### config.mk
export PLATFORM = asap7
export DESIGN_NAME = shift_register
export DESIGN_NICKNAME = d
export VERILOG_FILES = /design/src/rtl/shift_register.sv
export SDC_FILE = /design/constraint.sdc
export NUM_CORES = 1
export LEC_CHECK = 0
export BUFFER_PORTS_ARGS = -buffer_cell BUFx2_ASAP7_75t_R
export CORE_AREA = 2 2 6.1 6.3
export CORNER = BC
export CTS_CLUSTER_DIAMETER = 5
export DETAILED_ROUTE_END_ITERATION = 6
export DIE_AREA = 0 0 8.1 8.3
export PLACE_DENSITY_LB_ADDON = 0.15
export SLEW_MARGIN = 0
export SYNTH_ARGS = -nofsm -noshare
export SYNTH_HDL_FRONTEND = slang
export SYNTH_SLANG_ARGS = --single-unit
### constraint.sdc
# times in ps, capacitances in fF
create_clock -name clk -period 80 [get_ports clk]
set_input_delay 4 -clock clk [delete_from_list [all_inputs] [get_ports clk]]
set_output_delay 4 -clock clk [all_outputs]
set_load 2 [all_outputs]
### src/rtl/shift_register.sv
// shift_register
//   Serial-in / serial-out shift register of N stages. Stage s[0] takes the
//   serial input on every rising clock edge and each stage passes its bit to
//   the next one, so a bit reaches the output after exactly N edges.
//
// Parameters
//   N   register length in bits, 1..64 (default 8)
//
// Ports
//   clk  in   single clock, rising edge
//   rst  in   asynchronous, active-high reset; clears every stage
//   si   in   serial data input
//   so   out  serial data output, taken straight from the last stage
//   q    out  N-bit parallel view of the stages, q[0] = newest bit
//             (present only when SHIFT_REGISTER_PAR_OUT_EN is defined)
//
// Build option
//   SHIFT_REGISTER_PAR_OUT_EN  define to add the parallel output port q.
//   The serial behaviour is the same in both builds.

module shift_register #(
    parameter int N = 8
) (
    input  logic         clk,
    input  logic         rst,
    input  logic         si,
`ifdef SHIFT_REGISTER_PAR_OUT_EN
    output logic [N-1:0] q,
`endif
    output logic         so
);

    logic [N-1:0] s;

    // A single-stage register has no s[N-2:0] slice to concatenate, so it
    // gets its own branch.
    generate
        if (N == 1) begin : g_one
            always_ff @(posedge clk or posedge rst) begin
                if (rst) begin
                    s <= '0;
                end else begin
                    s <= si;
                end
            end
        end else begin : g_multi
            always_ff @(posedge clk or posedge rst) begin
                if (rst) begin
                    s <= '0;
                end else begin
                    s <= {s[N-2:0], si};
                end
            end
        end
    endgenerate

    // The output comes from a register only, so si never reaches so
    // through combinational logic.
    assign so = s[N-1];

`ifdef SHIFT_REGISTER_PAR_OUT_EN
    assign q = s;
`endif

endmodule

==> flow_summary.ini, run 1 <==
[sta]
worst_pin_slew_ps = 25.8
setup_viol_count_final = 1
slew_violations = 0
timing.final.ws_setup_ps = -15.6
fin_skew_ps = 1.18
fin_setup_tns_ps = -15.6
min_period_over_period = 1.19
rsz0062_at_grt = yes
max_freq_mhz = 10500
max_slew_margin = 0.919
fin_crit_ps = 95.6
hold_viol_final = 0

[cts]
insertion_delay_ps = 27
path_clk_slew_ps = 11
clock-sinks = 8
cts_tree = done
ctsLongestPathBuffers = 2
htree_levels = 1
cts_root_buf = BUFx2
cts_buffers = 3

[finish]
drive_above_1_share = 0.568
final_nets = 42
regMostFlops = s
layout_common_cells = BUFx2 (11), INVx3 (9), DFFASRHQNx1 (8), TIEHIx1 (8), BUFx6f (1)
fillCellCount = 90
top_regs = s: 8 flops
syn2layout_area_growth_pct = 57.1
multi_input_gates = 0
mostFrequentLayoutCell = BUFx2
insertedDiodeCount = 0
multi_input_area_um2 = 0
largest_register_ffs = 8

[worst_setup_path]
startpoint_type = flip-flop
r2r_cells = 1
cpPeakStageDelay_ps = 45
crit_arrival_ps = 92
r2r_slack_ps = 15
worstSetupPathType = reg -> out
cp_slowest_cell = DFFASRHQNx1
cp-end-kind = output port
cp_max_fo = 1
worst_ep_required_time_ps = 76
crit_chain = INVx3 > BUFx6f

[worst_hold_path]
hold_depth = 4
hold_path_class = in -> reg

[global_routing]
grt_max_degree = 9
overflow = 0
grt_use_total = 0.0120
grt_pass1_vias = 220
grt_pass1_wl_um = 92

[placed_design]
dp_hpwl_um = 34
port_buffers = 3
place_congestion = 0.476

[floorplan]
start_util = 0.231
rows = 15
coreArea_um2 = 16.2
die_h_um = 8.30
io-pin-count = 4
die-area_um2 = 67.2
die_width_um = 8.10

[detailed_routing]
first_pass_iters = 1
viasPerCell = 3.01
vias = 202
wl_um = 49
wire_per_inst_um = 0.731
drc = 0
postRouteAntennaNets = 0
drt_iter0_markers = 0

[synth]
yosys.area.top_type_share = 0.813
synth_area_leaders = DFFASRHQNx1 (81%), INVx3 (18%), TIEHIx1 (1.2%)
synthCells = 18
syn_area_per_cell_um2 = 0.207
netlist_area_um2 = 3.73
synth_cell_types = 3
synth_warnings = 1
seq_area_frac_synth = 0.813
ys_ff_latch = 8
yosysTopAreaCell = DFFASRHQNx1

[power_and_ir_drop]
irDropWorstVdd_uv = 5290
power_leakage_uw = 0.00201
powerDensity_nw_per_um2 = 43800
p_total_uw = 257

[run]
max_cap_viol_count = 0

[run_status]
violations = negative setup slack
outcome = finished with violations
==> per-layer routing <==
layer / GRT usage / wire length [um] / up-vias
M1: - / - / 74
M2: 0.0219 / 20 / 113
M3: 0.0167 / 18 / 11
M4: 0.0120 / 5 / 4
M5: 0.0106 / 4 / 0
M6: 0 / 0 / 0
M7: 0 / 0 / -
==> repair_timing <==
action / 4_1_cts / 5_1_grt
resized for setup: 2 / 0
hold endpoints to repair: 9 / 0
setup buffers: 0 / 0
endpoints found under the setup margin: 1 / 1
hold buffers: 6 / 0
pin swaps: 0 / 0
==> report_power, final <==
part	total (uW)	switching (uW)	internal (uW)
logic	23.8	12.1	11.7
registers	133	6.09	127
clock network	100	50.2	50.2
==> through the flow <==
step	area (um2)	std cells	hold slack, ps	utilization	setup slack (ps)
final	5.86	67	11.2	0.362	-15.6
after global placement	5.13	58	5.19	0.317	13.1
after floorplan	4.04	25	-7.08	-	18.0
after global routing	5.86	67	10.5	0.362	-18.3
after CTS	5.86	67	10.1	0.362	-16.2
after detailed placement	5.13	58	5.16	0.317	13.2
==> kinds of logic after synthesis <==
| kind of cell | count (synthesis) | synth area share |
|---|---|---|
| buf+inv | 9 | 0.176 |
| flops | 8 | 0.813 |
| other cells | 1 | 0.0117 |
==> final timing paths <==
| check | startpoint | to |
|---|---|---|
| min | si | s[0]$_DFF_PP0_ |
| min in group asynchronous | rst | s[6]$_DFF_PP0_ |
| max in group asynchronous | rst | s[0]$_DFF_PP0_ |
| max | s[7]$_DFF_PP0_ | so |
| max reg2reg | s[5]$_DFF_PP0_ | s[6]$_DFF_PP0_ |
| min reg2reg | s[1]$_DFF_PP0_ | s[2]$_DFF_PP0_ |
==> synth_stat cells <==
cell type    n
INVx3        9
DFFASRHQNx1  8
TIEHIx1      1
==> critical path, delay by kind of cell, from the launching register on <==
kind	cells	cell delay, ps
buffers and inverters	2	19
DFF	1	45
==> layout make-up <==
type	instances	area (um2)	share of cell area
sequential	8	3.03	0.517
tap	30	0.875	0.149
timing repair buffer	9	0.729	0.124
inverter	9	0.656	0.112
tie	8	0.350	0.0597
clock buffer	3	0.219	0.0373
(Power assumes the default switching activity.)
==> inputs of run 2 (changes only) <==
- CORE_AREA: 2 2 6.1 6.3 -> 1 1 5.1 5.3
- DIE_AREA: 0 0 8.1 8.3 -> 0 0 6.1 6.3
- MAX_ROUTING_LAYER: not set -> M5
==> run 2 against run 1 <==
Against the previous run:
- the flow still finishes with violations (negative setup slack)
- hold slack lost 0.38 ps
- first-iteration DRC count up 2
- utilization is 0.48 points lower
- sequential share of layout area unchanged
- non-clock buffer count did not move
- total power decreased by 0.74%
- global-route usage up 1.4 points
- flip-flop and latch count unchanged
- critical path depth stayed put
- die area decreased by 43%
- clock-buffer cell count unchanged
- critical path type unchanged
- largest cell class unchanged
- largest power group unchanged
==> flow_summary.ini, run 2 (synthesis results as in run 1) <==
[run]
max_cap_viol_count = 0

[cts]
cts_root_buf = BUFx2
cts_tree = done
clock-sinks = 8
insertion_delay_ps = 27
ctsLongestPathBuffers = 2
path_clk_slew_ps = 11
post-cts-setup-buffer-count = 0
htree_levels = 1
cts_buffers = 3

[sta]
setup_viol_count_final = 1
worst_pin_slew_ps = 24.0
hold_viol_final = 0
rsz0062_at_grt = yes
min_period_over_period = 1.19
timing.final.ws_setup_ps = -15.1
max_freq_mhz = 10500
fin_skew_ps = 1.38
fin_crit_ps = 95.1
slew_violations = 0
max_slew_margin = 0.925

[floorplan]
rows = 15
coreArea_um2 = 16.4
io-pin-count = 4
start_util = 0.228
die_width_um = 6.10
die-area_um2 = 38.4
die_h_um = 6.30

[power_and_ir_drop]
powerDensity_nw_per_um2 = 43500
power_leakage_uw = 0.00201
irDropWorstVdd_uv = 7380
p_total_uw = 255

[global_routing]
overflow = 0
grt_pass1_wl_um = 84
grt_max_degree = 9
grt_use_total = 0.0261
grt_pass1_vias = 209

[finish]
utilization = 0.357
regMostFlops = s
mostFrequentLayoutCell = BUFx2
drive_above_1_share = 0.568
fillCellCount = 91
top_regs = s: 8 flops
syn2layout_area_growth_pct = 57.1
insertedDiodeCount = 0
multi_input_gates = 0
fin_area_um2 = 5.86
layout_common_cells = BUFx2 (11), INVx3 (9), DFFASRHQNx1 (8), TIEHIx1 (8), BUFx6f (1)
final_nets = 42
largest_register_ffs = 8
multi_input_area_um2 = 0
regArea_um2 = 3.03

[detailed_routing]
wire_per_inst_um = 0.627
postRouteAntennaNets = 0
wl_um = 42
viasPerCell = 2.81
drt_iter0_markers = 2
first_pass_iters = 2
drc = 0
vias = 188

[run_status]
outcome = finished with violations
violations = negative setup slack

[placed_design]
pre_cts_ws_ps = 13.6
place_congestion = 0.490
port_buffers = 3
place_area_um2 = 5.13
dp_hpwl_um = 28.9

[worst_setup_path]
startpoint_type = flip-flop
cp_max_fo = 1
worst_ep_required_time_ps = 76
crit_arrival_ps = 91
worstSetupPathType = reg -> out
cp-end-kind = output port
r2r_slack_ps = 14

[worst_hold_path]
hold_path_class = in -> reg
-- run 2: through the flow --
step                      std cells  hold WS (ps)  setup TNS, ps
after floorplan                  25         -7.08              0
after global placement           58          5.18              0
after detailed placement         58          5.13              0
after CTS                        66        0.0572          -15.6
after global routing             67          9.59          -18.6
final                            67          10.8          -15.1
-- run 2: what timing repair did --
action	in CTS	in global routing
endpoints found under the setup margin	1	1
gates resized for setup	2	0
endpoints found under the hold margin	9	2
hold buffers	5	1
-- run 2: layout make-up --
cell class | instances | area share
repair buffers | 9 | 0.124
flip-flops and latches | 8 | 0.517
clock buffers | 3 | 0.0373
well taps | 30 | 0.149
inverters | 9 | 0.112
tie cells | 8 | 0.0597
-- run 2: path summary, 6_finish.rpt --
path,start,endpoint,depth (start not counted)
min in group asynchronous,rst,s[1]$_DFF_PP0_,5
worst min register to register,s[5]$_DFF_PP0_,s[6]$_DFF_PP0_,1
worst max register to register,s[1]$_DFF_PP0_,s[2]$_DFF_PP0_,1
worst min-delay path,si,s[0]$_DFF_PP0_,4
worst max-delay path,s[7]$_DFF_PP0_,so,2
max in group asynchronous,rst,s[3]$_DFF_PP0_,5
-- run 2: report_power, final --
group / internal, uW / switching, uW / leakage, uW
sequential: 127 / 6.17 / 0.000953
combinational: 11.8 / 11.9 / 0.000926
clock: 50.1 / 48.4 / 0.000130
-- run 2: routing by layer --
metal / global-route usage / wire (um)
M3: 0.0350 / 21
M2: 0.0301 / 15
M4: 0.0149 / 3
M7: - / 0
M5: 0.0207 / 1
M6: - / 0
-- run 2: critical path: stages, from the launching register on --
cell and delay [ps]:
DFFASRHQNx1 45, INVx3 7, BUFx6f 12
